[config.mk]
export PLATFORM = asap7
export DESIGN_NAME = pixel_stream_receiver
export DESIGN_NICKNAME = d
export VERILOG_FILES = /design/src/rtl/ima_pkg.sv /design/src/rtl/raster_counter.sv /design/src/rtl/pixel_stream_receiver.sv
export SDC_FILE = /design/constraint.sdc
export NUM_CORES = 1
export LEC_CHECK = 0
export BUFFER_PORTS_ARGS = -buffer_cell BUFx2_ASAP7_75t_R
export CAP_MARGIN = 25
export CORE_UTILIZATION = 62
export CORNER = BC
export DETAILED_ROUTE_END_ITERATION = 8
export GPL_ROUTABILITY_DRIVEN = 0
export GPL_TIMING_DRIVEN = 0
export HOLD_SLACK_MARGIN = 12.0
export MAX_ROUTING_LAYER = M5
export PLACE_DENSITY_LB_ADDON = 0.2
export SLEW_MARGIN = 15
export SYNTH_ARGS = -nofsm -noshare
export SYNTH_HDL_FRONTEND = slang
export SYNTH_SLANG_ARGS = --single-unit
export TNS_END_PERCENT = 30
[constraint.sdc]
# times in ps, capacitances in fF
create_clock -name clk -period 314 [get_ports clk]
set_input_delay 62.8 -clock clk [delete_from_list [all_inputs] [get_ports clk]]
set_output_delay 62.8 -clock clk [all_outputs]
set_load 1 [all_outputs]
[src/rtl/ima_pkg.sv]
// Shared definitions for the image pixel path: frame geometry, field widths,
// receiver state encoding and the stream sync nibble.
package ima_pkg;

    localparam int IMG_ROWS = 240;
    localparam int IMG_COLS = 320;
    localparam int ROW_W    = 8;
    localparam int COL_W    = 9;
    localparam int PIX_W    = 12;

    localparam logic [3:0] SYNC_NIBBLE = 4'hA;

    typedef enum logic [1:0] {
        ST_IDLE = 2'd0,
        ST_HI   = 2'd1,
        ST_LO   = 2'd2
    } rx_state_e;

    // RGB444 pixel from the red nibble of the high byte and the {g,b} low byte.
    function automatic logic [PIX_W-1:0] make_pixel(input logic [3:0] red, input logic [7:0] lo);
        return {red, lo};
    endfunction

endpackage

[src/rtl/raster_counter.sv]
// Row/column raster position counter with line wrap, frame wrap and a
// last-pixel flag; shared by the transfer and VGA paths.
module raster_counter import ima_pkg::*; #(
    parameter int ROWS = IMG_ROWS,
    parameter int COLS = IMG_COLS
) (
    input  logic             clk,
    input  logic             reset,
    input  logic             i_clear,
    input  logic             i_advance,
    output logic [ROW_W-1:0] o_row,
    output logic [COL_W-1:0] o_col,
    output logic             o_last
);

    localparam logic [ROW_W-1:0] LAST_ROW = ROW_W'(ROWS - 1);
    localparam logic [COL_W-1:0] LAST_COL = COL_W'(COLS - 1);

    logic [ROW_W-1:0] r_row;
    logic [COL_W-1:0] r_col;
    logic             w_col_end;

    assign w_col_end = (r_col == LAST_COL);
    assign o_last    = w_col_end && (r_row == LAST_ROW);
    assign o_row     = r_row;
    assign o_col     = r_col;

    // Position update: clear wins over advance; the last pixel wraps both axes.
    always_ff @(posedge clk or posedge reset) begin
        if (reset) begin
            r_row <= {ROW_W{1'b0}};
            r_col <= {COL_W{1'b0}};
        end else if (i_clear) begin
            r_row <= {ROW_W{1'b0}};
            r_col <= {COL_W{1'b0}};
        end else if (i_advance) begin
            if (o_last) begin
                r_row <= {ROW_W{1'b0}};
                r_col <= {COL_W{1'b0}};
            end else if (w_col_end) begin
                r_row <= r_row + ROW_W'(1);
                r_col <= {COL_W{1'b0}};
            end else begin
                r_row <= r_row;
                r_col <= r_col + COL_W'(1);
            end
        end else begin
            r_row <= r_row;
            r_col <= r_col;
        end
    end

endmodule

[src/rtl/pixel_stream_receiver.sv]
// Reassembles RGB444 pixels from a two-byte-per-pixel stream and presents them
// with raster coordinates behind a valid/ready output register.
module pixel_stream_receiver #(
    parameter int IMG_ROWS = ima_pkg::IMG_ROWS,
    parameter int IMG_COLS = ima_pkg::IMG_COLS
) (
    input  logic                     clk,
    input  logic                     reset,
    input  logic                     sof,
    input  logic [7:0]               in_data,
    input  logic                     in_valid,
    output logic                     in_ready,
    output logic [ima_pkg::PIX_W-1:0] pixel_out,
    output logic [ima_pkg::ROW_W-1:0] pix_row,
    output logic [ima_pkg::COL_W-1:0] pix_col,
    output logic                     out_valid,
    input  logic                     out_ready,
    output logic                     frame_done,
    output logic                     sync_err
);
    import ima_pkg::*;

    rx_state_e        r_state;
    logic [3:0]       r_red;
    logic [PIX_W-1:0] r_pixel;
    logic [ROW_W-1:0] r_row;
    logic [COL_W-1:0] r_col;
    logic             r_out_valid;
    logic             r_last_held;
    logic             r_frame_done;
    logic             r_sync_err;

    logic             w_accept;
    logic             w_take;
    logic             w_advance;
    logic [ROW_W-1:0] w_cnt_row;
    logic [COL_W-1:0] w_cnt_col;
    logic             w_cnt_last;

    assign in_ready   = !r_out_valid || out_ready;
    assign w_accept   = in_valid && in_ready && !sof;
    assign w_take     = r_out_valid && out_ready;
    assign w_advance  = (r_state == ST_LO) && w_accept;

    assign pixel_out  = r_pixel;
    assign pix_row    = r_row;
    assign pix_col    = r_col;
    assign out_valid  = r_out_valid;
    assign frame_done = r_frame_done;
    assign sync_err   = r_sync_err;

    raster_counter #(
        .ROWS (IMG_ROWS),
        .COLS (IMG_COLS)
    ) u_raster (
        .clk       (clk),
        .reset     (reset),
        .i_clear   (sof),
        .i_advance (w_advance),
        .o_row     (w_cnt_row),
        .o_col     (w_cnt_col),
        .o_last    (w_cnt_last)
    );

    // Receive FSM and output register. Later assignments win, so a pixel loaded
    // in the same cycle as an acceptance keeps out_valid high.
    always_ff @(posedge clk or posedge reset) begin
        if (reset) begin
            r_state      <= ST_IDLE;
            r_red        <= 4'h0;
            r_pixel      <= {PIX_W{1'b0}};
            r_row        <= {ROW_W{1'b0}};
            r_col        <= {COL_W{1'b0}};
            r_out_valid  <= 1'b0;
            r_last_held  <= 1'b0;
            r_frame_done <= 1'b0;
            r_sync_err   <= 1'b0;
        end else begin
            r_frame_done <= 1'b0;
            if (w_take) begin
                r_out_valid <= 1'b0;
                if (r_last_held) begin
                    r_frame_done <= 1'b1;
                    r_last_held  <= 1'b0;
                end
            end
            if (sof) begin
                r_state    <= ST_HI;
                r_sync_err <= 1'b0;
            end else begin
                case (r_state)
                    ST_IDLE: begin
                        r_state <= ST_IDLE;
                    end
                    ST_HI: begin
                        if (w_accept) begin
                            if (in_data[7:4] == SYNC_NIBBLE) begin
                                r_red   <= in_data[3:0];
                                r_state <= ST_LO;
                            end else begin
                                r_sync_err <= 1'b1;
                            end
                        end
                    end
                    ST_LO: begin
                        if (w_accept) begin
                            r_pixel     <= make_pixel(r_red, in_data);
                            r_row       <= w_cnt_row;
                            r_col       <= w_cnt_col;
                            r_out_valid <= 1'b1;
                            r_last_held <= w_cnt_last;
                            r_state     <= w_cnt_last ? ST_IDLE : ST_HI;
                        end
                    end
                    default: begin
                        r_state <= ST_IDLE;
                    end
                endcase
            end
        end
    end

endmodule
Word-level counts from Yosys, hierarchy flattened

Cells that the tools add are included.

Bitwise gates (word level): 1
Reductions and logical operators: 17
Eq/ne operators: 9
Mux-type cells: 28
$add $sub $neg: 2

Operator list:

| cell                                                | number |
|---|---|
| 2-to-1 mux 9 bit                                    | 4 |
| 2-to-1 mux 8 bit                                    | 4 |
| 2-to-1 mux 1 bit                                    | 15 |
| adder 9 x 1 -> 9 bit, second input constant         | 1 |
| equality test 9 bit, second input constant          | 1 |
| inequality test 3 bit, second input constant        | 3 |
| AND reduction 3 bit                                 | 3 |
| adder 8 x 1 -> 8 bit, second input constant         | 1 |
| equality test 8 bit, second input constant          | 1 |
| 2-to-1 mux 2 bit                                    | 4 |
| nonzero test 2 bit                                  | 3 |
| logical AND 1 bit                                   | 5 |
| equality test 4 bit, second input constant          | 1 |
| one-hot mux 2 bit (2 select lines)                  | 1 |
| AND reduction 4 bit                                 | 1 |
| nonzero test 3 bit                                  | 1 |
| equality test 2 x 1 -> 1 bit, second input constant | 1 |
| equality test 2 bit, second input constant          | 1 |
| logical NOT 1 bit                                   | 2 |
| inequality test 2 bit, second input constant        | 1 |
| AND reduction 2 bit                                 | 1 |
| logical OR 1 bit                                    | 1 |
| NOT 1 bit                                           | 1 |

Bits in registers: 56
Bits of input ports: 13
Output and inout bits: 33
Word-level logic and storage cells: 68

Longest topological paths before layout

Gate-level depths: netlist of run 1.

Word-level depth: 7
Depth in mapped cells: 7
Depth with buffers taken out: 5

By module

A second synthesis of run 1 with hierarchy kept.

Cell total of the unflattened synthesis: 289
Area total of the unflattened synthesis: 41.014 um^2

By module, submodules not included:

| module                | cells an instance | sequential area each (um^2) | area each (um^2) | instances |
|---|---|---|---|---|
| pixel_stream_receiver | 179               | 14.784                      | 26.025           | 1 |
| raster_counter        | 110               | 6.444                       | 14.988           | 1 |

Worst setup path before layout of run 1

OpenSTA, ideal clock, no wires.

Path kind: input to register
From: input port sof
To: register u_raster.r_row[2] (netlist: u_raster.o_row[2])
Stages on the path: 5
Library setup time: 14.6 ps
Slack: 91.2 ps
Arrival: 208.2 ps
Path buffers: 1
Required time: 299.4 ps
Path through: BUFx2 > OR4x2 > OR5x1 > XOR2x2 > AND2x2

Word-level cells in the longest chain between the ends: 5
Elaborated cells on any way between the ends: 7
Those cells by class: mux: 1; reduce/logical: 6

RTL lines:

| element                              | line                        | RTL |
|---|---|---|
| start: declaration                   | pixel_stream_receiver.sv:9  | `input logic sof,` |
| logical NOT 1 bit                    | pixel_stream_receiver.sv:41 | `assign w_accept = in_valid && in_ready && !sof;` |
| logical AND 1 bit                    | pixel_stream_receiver.sv:41 |  |
| logical AND 1 bit                    | pixel_stream_receiver.sv:43 | `assign w_advance = (r_state == ST_LO) && w_accept;` |
| nonzero test 2 bit (no source line)  | n/a                         |  |
| AND reduction 2 bit (no source line) | n/a                         |  |
| end signal: assignment               | raster_counter.sv:41        | `r_row <= r_row + ROW_W'(1);` |
| end signal: assignment               | raster_counter.sv:44        | `r_row <= r_row;` |
| end signal: assignment               | raster_counter.sv:48        | `r_row <= r_row;` |
| end: declaration                     | raster_counter.sv:19        | `logic [ROW_W-1:0] r_row;` |

Parallel ways exist; a longest one is shown, timed or not.
A chain may end at the register's enable or synchronous reset.

Worst setup path after layout of run 1

From: register u_raster.r_col[2] (netlist: u_raster.o_col[2])
To: register u_raster.r_row[2] (netlist: u_raster.o_row[2])

Word-level cells in the longest chain between the ends: 5
Elaborated cells on any way between the ends: 7
Those cells by class: eq/ne: 1; mux: 3; reduce/logical: 3

RTL lines:

| element                  | line                 | RTL |
|---|---|---|
| start: declaration       | raster_counter.sv:20 | `logic [COL_W-1:0] r_col;` |
| start signal: assignment | raster_counter.sv:32 | `r_col <= {COL_W{1'b0}};` |
| start signal: assignment | raster_counter.sv:35 | `r_col <= {COL_W{1'b0}};` |
| start signal: assignment | raster_counter.sv:39 | `r_col <= {COL_W{1'b0}};` |
| equality test 9 bit (*)  | raster_counter.sv:23 | `assign w_col_end = (r_col == LAST_COL);` |
| logical AND 1 bit        | raster_counter.sv:24 | `assign o_last = w_col_end && (r_row == LAST_ROW);` |
| 2-to-1 mux 8 bit         | raster_counter.sv:37 | `if (o_last) begin` |
| 2-to-1 mux 8 bit         | raster_counter.sv:36 | `end else if (i_advance) begin` |
| 2-to-1 mux 8 bit         | raster_counter.sv:33 | `end else if (i_clear) begin` |
| end signal: assignment   | raster_counter.sv:34 | `r_row <= {ROW_W{1'b0}};` |
| end signal: assignment   | raster_counter.sv:38 | `r_row <= {ROW_W{1'b0}};` |
| end signal: assignment   | raster_counter.sv:41 |  |

Every way passes the cells marked *; elsewhere a longest branch is shown, timed or not. The select of a mux whose other input is x is not followed.

==> results of run 1 <==
## cell type report
| cell class | instances | area (µm²) |
|---|---|---|
| clock inverter | 2 | 0.160 |
| clock buffer | 6 | 0.598 |
| fill | 345 | 14.4 |
| timing repair buffer | 45 | 3.53 |
| tie | 56 | 2.45 |
| tap | 58 | 1.69 |
| inverter | 49 | 2.16 |
| buffer | 12 | 0.875 |
| multi-input combinational | 152 | 15.1 |
| sequential | 56 | 21.2 |
## logic make-up (layout without fill, tap and decap cells)
group	count (synthesis)	in the layout	synth area share (%)
flip-flops	56	56	53.9
XOR/XNOR	4	4	1.63
AND/OR/NAND/NOR	87	87	20.3
AO/OA/AOI/OAI	61	61	16.3
buffers and inverters	61	114	7.67
other	1	56	0.111
## path summary, 6_finish.rpt
kind	startpoint	endpoint
setup / recovery	u_raster.o_col[2]	u_raster.o_row[2]
hold / removal	out_ready	frame_done
setup reg to reg	u_raster.o_col[2]	u_raster.o_row[2]
hold reg to reg	pix_col[0]	pix_col[0]
max in group asynchronous	reset	u_raster.o_col[7]
min in group asynchronous	reset	pix_col[3]
## metrics by stage
step	instances	total power [W]
finish	436	0.000362
global route	436	0.000374
floorplan	325	0.000219
global placement	427	0.000231
detailed placement	428	0.000233
CTS	436	0.000363
## sequential cells by signal, indices dropped and copies added (netlist names)
signal,cells
u_raster.o_col,9
sync_err,1
out_valid,1
r_state,2
u_raster.o_row,8
pix_col,9
pixel_out,12
pix_row,8
r_last_held,1
frame_done,1
r_red,4
## power breakdown
part           switching, W  total (W)  leakage, nW  internal [W]
logic             0.0000256  0.0000460         17.9     0.0000204
clock network     0.0000869   0.000135        0.560     0.0000480
registers        0.00000553   0.000181         5.87      0.000176
## worst register-to-register path, stage delays in order (launching register included)
cell	delay, ps
DFFASRHQNx1	62
OR4x1	37
OR3x2	31
OR5x1	45
XOR2x2	29
AND2x2	14
## layer usage
layer / up-vias / track usage [%] / wire (µm)
M5: 0 / 2.53 / 19
M7: - / - / 0
M2: 1461 / 19.5 / 247
M6: 0 / - / 0
M3: 174 / 18.2 / 335
M4: 26 / 3.20 / 71
M1: 1025 / - / -
## cells in the mapped netlist, drive strengths merged
| master | n |
|---|---|
| AND2 | 6 |
| AND3 | 10 |
| AND4 | 5 |
| AO21 | 9 |
| AOI21 | 4 |
| AOI211 | 1 |
| BUF | 12 |
| DFFASRHQN | 56 |
| INV | 49 |
| NAND2 | 34 |
| NOR2 | 3 |
| NOR3 | 1 |
| OA21 | 38 |
| OA211 | 1 |
| OA22 | 1 |
| OAI21 | 6 |
| OAI22 | 1 |
| OR2 | 8 |
| OR3 | 9 |
| OR4 | 8 |
| OR5 | 3 |
| TIEHI | 1 |
| XNOR2 | 1 |
| XOR2 | 3 |
==> results_dict.tcl, run 1 <==
set metrics [dict create \
    outcome "complete, no violations" \
    dp_hpwl_um 509 \
    tightest_slew_ps 85.4 \
    ioPinCount 46 \
    ys_ff_latch 56 \
    wl_per_cell_um 1.54 \
    power.leakage_nw 24.4 \
    die_y_um 9.97 \
    r2r_cells 5 \
    gr-total-overflow 0 \
    synth.cell_area_um2 39.4 \
    ant_nets 0 \
    drv_slew 0 \
    rrSetupSlack_ps 86 \
    min_path_type "primary input to flop" \
    drive_above_1_share_pct 33.6 \
    via_count 2686 \
    layout_common_cells "61 x BUFx2, 56 x DFFASRHQNx1, 56 x TIEHIx1" \
    crit_path_end_kind "flop" \
    slowest_stage "DFFASRHQNx1" \
    syn2layout_area_growth_pct 21.3 \
    grt_pass1_vias 2522 \
    cts_hold_buffers 0 \
    min_period_ps 228 \
    fin_skew_ps 5.29 \
    yosys.area.top_type "DFFASRHQNx1" \
    slew_headroom_pct 73.3 \
    fin_ws_ps 85.7 \
    vdd_drop_max_uv 2140 \
    critPathKind "flop to flop" \
    clock_latency_ps 45 \
    postSynthAreaPerCell_um2 0.146 \
    grtUsageTotal_pct 11.6 \
    core-area_um2 62.2 \
    setup_tns_ps 0 \
    dp_slack_ps 80.7 \
    path_cells "OR4x1 -> OR3x2 -> OR5x1 -> XOR2x2 -> AND2x2" \
    firstDrtPassIters 4 \
    portBuffers 44 \
    yosysWarningCount 1 \
    row_count 29 \
    rsz0062_at_grt "no" \
    cp_max_fo 5 \
    hold-path-cell-count 2 \
    fin_crit_sh_pct 72.7 \
    synth_top_cells_by_area "DFFASRHQNx1 54%, OA21x2 9.9%, NAND2x1 7.6%" \
    synth_top_cell_area_share_pct 53.9 \
    first_iter_violations 44 \
    cts_tree "done" \
    dpl_cell_area_um2 47.0 \
    holdWs_ps 29.5 \
    seq_area_frac_synth_pct 53.9 \
    cts_setup_buffers 0 \
    cts_made_buffers 5 \
    grt_pass1_wl_um 1130 \
    cts.path.max_buffers 2 \
    yosysUniqueCellTypes 27 \
    crit_buf_inv 0 \
    fmaxAchievable_ghz 4.38 \
    fin_area_um2 47.7 \
    critical_path_arrival_ps 261 \
    crit_cells 5 \
    design.final.nets 390 \
    layout_commonest_cell "BUFx2" \
    hold_viol 0 \
    clockRootBuffer "BUFx2" \
    cts.sinks 56 \
    start_util_pct 63.3 \
    grt_start_max_net_pins 32 \
    die-width_um 9.97 \
    drc_errors 0 \
    viasPerCell 6.16 \
    final_core_util_pct 76.8 \
    clk_pin_slew_ps 37 \
    wirelength_um 673 \
    slowest_delay_ps 62 \
    die_area_um2 99.3 \
    htreeDepth 2 \
    diodes 0 \
    finalSetupViolCount 0 \
    crit_family "simple AND/OR/NAND/NOR gates" \
    cp_data_required_time_ps 347 \
    syn_inst 270 \
    cap_viol_max_count 0 \
    powerDensity_mw_per_mm2 7590 \
    post_cts_resize_count 0 \
    startpoint_type "flop" \
]
Power figures use the tool's default switching activity.
==> run 2, diff against run 1 <==
--- a/config.mk
+++ b/config.mk
@@ -7,7 +7,7 @@
 export LEC_CHECK = 0
 export BUFFER_PORTS_ARGS = -buffer_cell BUFx2_ASAP7_75t_R
 export CAP_MARGIN = 25
-export CORE_UTILIZATION = 62
+export CORE_UTILIZATION = 52
 export CORNER = BC
 export DETAILED_ROUTE_END_ITERATION = 8
 export GPL_ROUTABILITY_DRIVEN = 0
==> constraint.sdc (replaced) <==
# times in ps, capacitances in fF
create_clock -name clk -period 180 [get_ports clk]
set_input_delay 36 -clock clk [delete_from_list [all_inputs] [get_ports clk]]
set_output_delay 36 -clock clk [all_outputs]
set_load 1 [all_outputs]
==> run 2 against run 1 <==
The flow now finishes with violations (setup timing). Maximum frequency increased by 11%. Largest power group unchanged. Core utilization fell by 3.5 points. Sequential power up 75%. Critical path type unchanged. Register-to-register slack lost 110 ps. Clock power grew 84%. Highest routed layer unchanged. Routed wire length grew 16%. Critical endpoint unchanged. Flip-flop and latch count is the same. Non-clock buffer count increased by 43. Sequential share of layout area shrank 4.4 points. Count of clock-buffer cells in the layout did not move. Critical path depth stayed put. Worst setup slack worse by 110 ps.
==> results_dict.tcl, run 2 (synthesized netlist as in run 1, its figures left out) <==
set metrics [dict create \
    outcome "finished, violations left" \
    violations "setup timing" \
    slowest_stage "DFFASRHQNx1" \
    core-area_um2 72.3 \
    hold_viol 0 \
    htreeDepth 2 \
    power.leakage_nw 31.7 \
    tightest_slew_ps 85.0 \
    final-seq-area_um2 21.2 \
    crit_path_end_kind "flop" \
    layout_common_cells "67 x BUFx2, 56 x DFFASRHQNx1, 56 x TIEHIx1" \
    rsz0062_at_grt "yes" \
    min_path_type "primary input to async pin" \
    start_util_pct 54.4 \
    cts.sinks 56 \
    intPower_w 0.000437 \
    switching_share_pct 33.4 \
    fin_skew_ps 5.46 \
    cp_data_required_time_ps 213 \
    slowest_delay_ps 50 \
    grt_pass1_vias 2615 \
    cap_viol_max_count 0 \
    critPathKind "flop to flop" \
    row_count 31 \
    pwr-share-comb_pct 13.8 \
    cts_made_buffers 5 \
    die_y_um 10.7 \
    seqPwrFrac_pct 48.3 \
    slew_headroom_pct 73.4 \
    first_iter_violations 60 \
    totalPowerFinal_w 0.000657 \
    syn2layout_area_growth_pct 34.8 \
    grtUsageTotal_pct 11.0 \
    die_area_um2 114 \
    via_count 2895 \
    cts_tree "done" \
    drive_above_1_share_pct 41.8 \
    ant_nets 0 \
    clkPwrFrac_pct 37.9 \
    drv_slew 0 \
    min_period_ps 205 \
    wirelength_um 783 \
    grt_pass1_wl_um 1230 \
    startpoint_type "flop" \
    clk_pin_slew_ps 39 \
    critical_path_arrival_ps 238 \
    layout_commonest_cell "BUFx2" \
    grt_start_max_net_pins 34 \
    dp_hpwl_um 519 \
    gr-total-overflow 0 \
    fin_ws_ps -25.3 \
    fin_area_um2 53.1 \
    diodes 0 \
    portBuffers 44 \
    p_sw_w 0.000219 \
    fin_crit_sh_pct 114 \
    die-width_um 10.7 \
    viasPerCell 5.99 \
    ioPinCount 46 \
    powerDensity_mw_per_mm2 12400 \
    clock_latency_ps 46 \
    wl_per_cell_um 1.62 \
    firstDrtPassIters 3 \
    multi_input_area_um2 15.4 \
    drc_errors 0 \
    design.final.nets 433 \
    path_cells "OR4x1 -> OR3x2 -> OR5x1 -> XOR2x2 -> AND2x2" \
    n_fill_cell 395 \
    dpl_cell_area_um2 47.2 \
    cp_max_fo 3 \
    cts.path.max_buffers 2 \
    clockRootBuffer "BUFx2" \
    largest_reg_flops 12 \
    finalSetupViolCount 46 \
    vdd_drop_max_uv 4540 \
    fmaxAchievable_ghz 4.87 \
    holdWs_ps 11.2 \
]
==> run 2: cell count changes in the layout (fill, tap and decap cells not counted), moves of 2 or more <==
cell / before / now
BUFx6f: 0 / 7
BUFx3: 0 / 26
BUFx12f: 0 / 3
BUFx2: 61 / 67
OR3x2: 1 / 3
OR3x1: 8 / 6
==> run 2: final timing paths <==
path                                endpoint  slack, ps         startpoint  depth (start not counted)
min                               pix_col[3]         11              reset                          3
max reg2reg                u_raster.o_row[2]        -25  u_raster.o_col[2]                          5
max in group asynchronous         r_state[0]        107              reset                          4
max                        u_raster.o_row[2]        -25  u_raster.o_col[2]                          5
min reg2reg                       pix_col[0]         41         pix_col[0]                          1
min in group clk                    r_red[0]         14         in_data[0]                          3
==> run 2: per-stage QoR <==
step	utilization (%)	instances	setup slack, ps	TNS [ps]
floorplan	-	325	-30.9	-137
global placement	64.8	431	-38.0	-633
detailed placement	65.2	432	-39.9	-667
CTS	70.5	467	-24.5	-150
global route	73.4	483	-27.5	-410
finish	73.4	483	-25.3	-266
==> run 2: repair_timing <==
item,4_1_cts,5_1_grt
gates resized for setup,22,15
endpoints found under the hold margin,40,3
hold buffers,13,3
setup endpoints to repair,51,42
pin swaps,11,18
setup buffers,13,12
cloned,1,1
==> run 2: area by class of cell <==
type,instances,area share (%)
Timing Repair Buffer,88,13.6
Multi-Input combinational cell,152,28.9
Clock buffer,6,1.13
Inverter,49,4.09
Buffer,12,3.46
Clock inverter,2,0.769
Sequential cell,56,40.0
Tap cell,62,3.41
Tie cell,56,4.62
==> run 2: per-layer routing <==
| metal | wire [µm] | GRT usage, % | up-vias |
|---|---|---|---|
| M7 | 0 | - | - |
| M6 | 0 | - | 0 |
| M5 | 24 | 2.33 | 0 |
| M4 | 74 | 2.67 | 29 |
| M3 | 394 | 16.7 | 175 |
| M2 | 290 | 19.5 | 1581 |
| M1 | - | - | 1110 |
==> run 2: power by group through the flow <==
| stage | combinational [W] | clock (W) | sequential [W] |
|---|---|---|---|
| global route | 0.0000958 | 0.000261 | 0.000318 |
| detailed placement | 0.0000801 | 0 | 0.000326 |
| global placement | 0.0000763 | 0 | 0.000326 |
| floorplan | 0.0000570 | 0 | 0.000325 |
| CTS | 0.0000878 | 0.000248 | 0.000317 |
| finish | 0.0000906 | 0.000249 | 0.000317 |
==> run 2: worst max-delay path, delay by kind of cell (launching register included) <==
kind / cells / cell delay [ps]
simple gates: 4 / 114
flops: 1 / 50
xor+xnor: 1 / 28
==> run 3, diff against run 2 <==
--- a/config.mk
+++ b/config.mk
@@ -11,7 +11,6 @@
 export CORNER = BC
 export DETAILED_ROUTE_END_ITERATION = 8
 export GPL_ROUTABILITY_DRIVEN = 0
-export GPL_TIMING_DRIVEN = 0
 export HOLD_SLACK_MARGIN = 12.0
 export MAX_ROUTING_LAYER = M5
 export PLACE_DENSITY_LB_ADDON = 0.2
==> constraint.sdc (replaced) <==
# times in ps, capacitances in fF
create_clock -name clk -period 180 [get_ports clk]
set_input_delay 18 -clock clk [delete_from_list [all_inputs] [get_ports clk]]
set_output_delay 18 -clock clk [all_outputs]
set_load 2 [all_outputs]
==> run 3 against run 2 <==
The flow still finishes with violations (setup timing). Worst setup slack improved by 7.9 ps. Largest power group unchanged. Core utilization increased by 1.1 points. Largest cell class unchanged. Critical path depth unchanged. Sequential share of layout area decreased by 0.57 points. Hold slack improved by 2.6 ps. Clock skew decreased by 0.57 ps. Flip-flop and latch count unchanged. Global-route usage increased by 0.28 points. Count of clock-buffer cells in the layout unchanged. Design area increased by 1.5%.
==> results_dict.tcl, run 3 (synthesized netlist as in run 1, its figures left out) <==
set metrics [dict create \
    viasPerCell 5.81 \
    final_core_util_pct 74.4 \
    startpoint_type "flop" \
    clk_pin_slew_ps 38 \
    htreeDepth 2 \
    wirelength_um 755 \
    diodes 0 \
    crit_buf_inv 0 \
    busiest_layer "M2" \
    tightest_slew_ps 72.4 \
    portBuffers 45 \
    multi_input_area_um2 15.3 \
    clock_latency_ps 44 \
    die-width_um 10.7 \
    crit_path_end_kind "flop" \
    grt_pass1_wl_um 1270 \
    fin_area_um2 53.8 \
    final-seq-area_um2 21.2 \
    slew_headroom_pct 77.4 \
    grt_use_m2_pct 18.9 \
    syn2layout_area_growth_pct 36.8 \
    powerDensity_mw_per_mm2 12000 \
    cap_viol_max_count 0 \
    clockRootBuffer "BUFx2" \
    cp_data_required_time_ps 211 \
    via_count 2930 \
    vdd_drop_max_uv 5240 \
    drive_above_1_share_pct 43.9 \
    design.final.nets 455 \
    die_y_um 10.7 \
    power.leakage_nw 31.8 \
    ant_nets 0 \
    ioPinCount 46 \
    fin_ws_ps -17.4 \
    cts_made_buffers 5 \
    min_period_ps 197 \
    crit_family "simple AND/OR/NAND/NOR gates" \
    slowest_stage "DFFASRHQNx1" \
    start_util_pct 54.4 \
    critical_path_arrival_ps 228 \
    grtUsageTotal_pct 11.2 \
    row_count 31 \
    critPathKind "flop to flop" \
    finalSetupViolCount 26 \
    path_cells "OR4x1 -> OR3x2 -> OR5x1 -> XOR2x2 -> AND2x2" \
    rsz0062_at_grt "yes" \
    hold_viol 0 \
    use_m3_pct 18.2 \
    cts.sinks 56 \
    layout_commonest_cell "BUFx2" \
    firstDrtPassIters 3 \
    wl_per_cell_um 1.50 \
    grt_start_max_net_pins 26 \
    largest_reg_flops 12 \
    dp.cells 465 \
    cts_tree "done" \
    fin_skew_ps 4.89 \
    slowest_delay_ps 49 \
    n_fill_cell 385 \
    dp_hpwl_um 542 \
    fin_crit_sh_pct 110 \
    gr-total-overflow 0 \
    cts.path.max_buffers 2 \
    first_iter_violations 52 \
    min_path_type "primary input to flop" \
    layout_common_cells "79 x BUFx2, 56 x DFFASRHQNx1, 56 x TIEHIx1" \
    outcome "finished, violations left" \
    fin_cells 504 \
    core-area_um2 72.3 \
    die_area_um2 114 \
    cp_max_fo 4 \
    fmaxAchievable_ghz 5.07 \
    dpl_cell_area_um2 50.2 \
    violations "setup timing" \
    drc_errors 0 \
    grt_pass1_vias 2908 \
    m4_usage_pct 2.60 \
    drv_slew 0 \
]
## run 3: changes by cell type in the layout (fill, tap and decap cells not counted), sizes merged
cell     delta
BUF        +22
CKINVDC     -1
## run 3: power by group
part           internal (W)  leakage [nW]  total (W)  switching (W)
Sequential         0.000307          5.87   0.000316     0.00000948
Clock             0.0000802         0.511   0.000227       0.000147
Combinational     0.0000489          25.5   0.000102      0.0000532
Total              0.000436          31.8   0.000646       0.000210
## run 3: cell type report
type                            instances  area share, %
Inverter                               49           3.98
Multi-Input combinational cell        152           28.5
Tie cell                               56           4.55
Clock buffer                            6           1.11
Sequential cell                        56           39.4
Timing Repair Buffer                  122           18.9
Tap cell                               62           3.36
Clock inverter                          1          0.163
## run 3: metrics by stage
step	setup WS [ps]	TNS, ps	power (W)	hold slack (ps)
final	-17.4	-133	0.000646	13.8
after global routing	-20.8	-210	0.000665	13.7
after CTS	-16.5	-105	0.000645	14.3
after detailed placement	-17.5	-237	0.000412	35.6
after global placement	-15.2	-153	0.000411	35.5
after floorplan	-30.9	-140	0.000385	17.9
## run 3: per-layer routing
metal	wire length (µm)	share of wire [%]	vias up
M1	-	-	1153
M2	272	36	1597
M3	384	51	156
M4	74	9.8	24
M5	25	3.3	0
M6	0	0	0
M7	0	0	-
## run 3: final timing paths
path / from / depth (start not counted) / slack [ps] / endpoint
setup / recovery: u_raster.o_col[1] / 5 / -17 / u_raster.o_row[2]
hold / removal: in_valid / 5 / 14 / r_state[1]
setup reg to reg: u_raster.o_col[1] / 5 / -17 / u_raster.o_row[2]
min in group asynchronous: reset / 5 / 20 / pix_col[1]
hold reg to reg: pix_col[0] / 1 / 40 / pix_col[0]
max in group asynchronous: reset / 6 / 105 / r_state[0]
## run 3: worst register-to-register path: stages (launching register included)
cell and delay, ps:
DFFASRHQNx1 49, OR4x1 29, OR3x2 29, OR5x1 37, XOR2x2 27, AND2x2 14
## run 3: repair_timing
action | CTS | global route
endpoints found under the setup margin | 43 | 44
setup buffers | 2 | 0
gates resized for setup | 9 | 4
hold endpoints to repair | 34 | 0
pin swaps | 13 | 12
hold buffers | 30 | 0
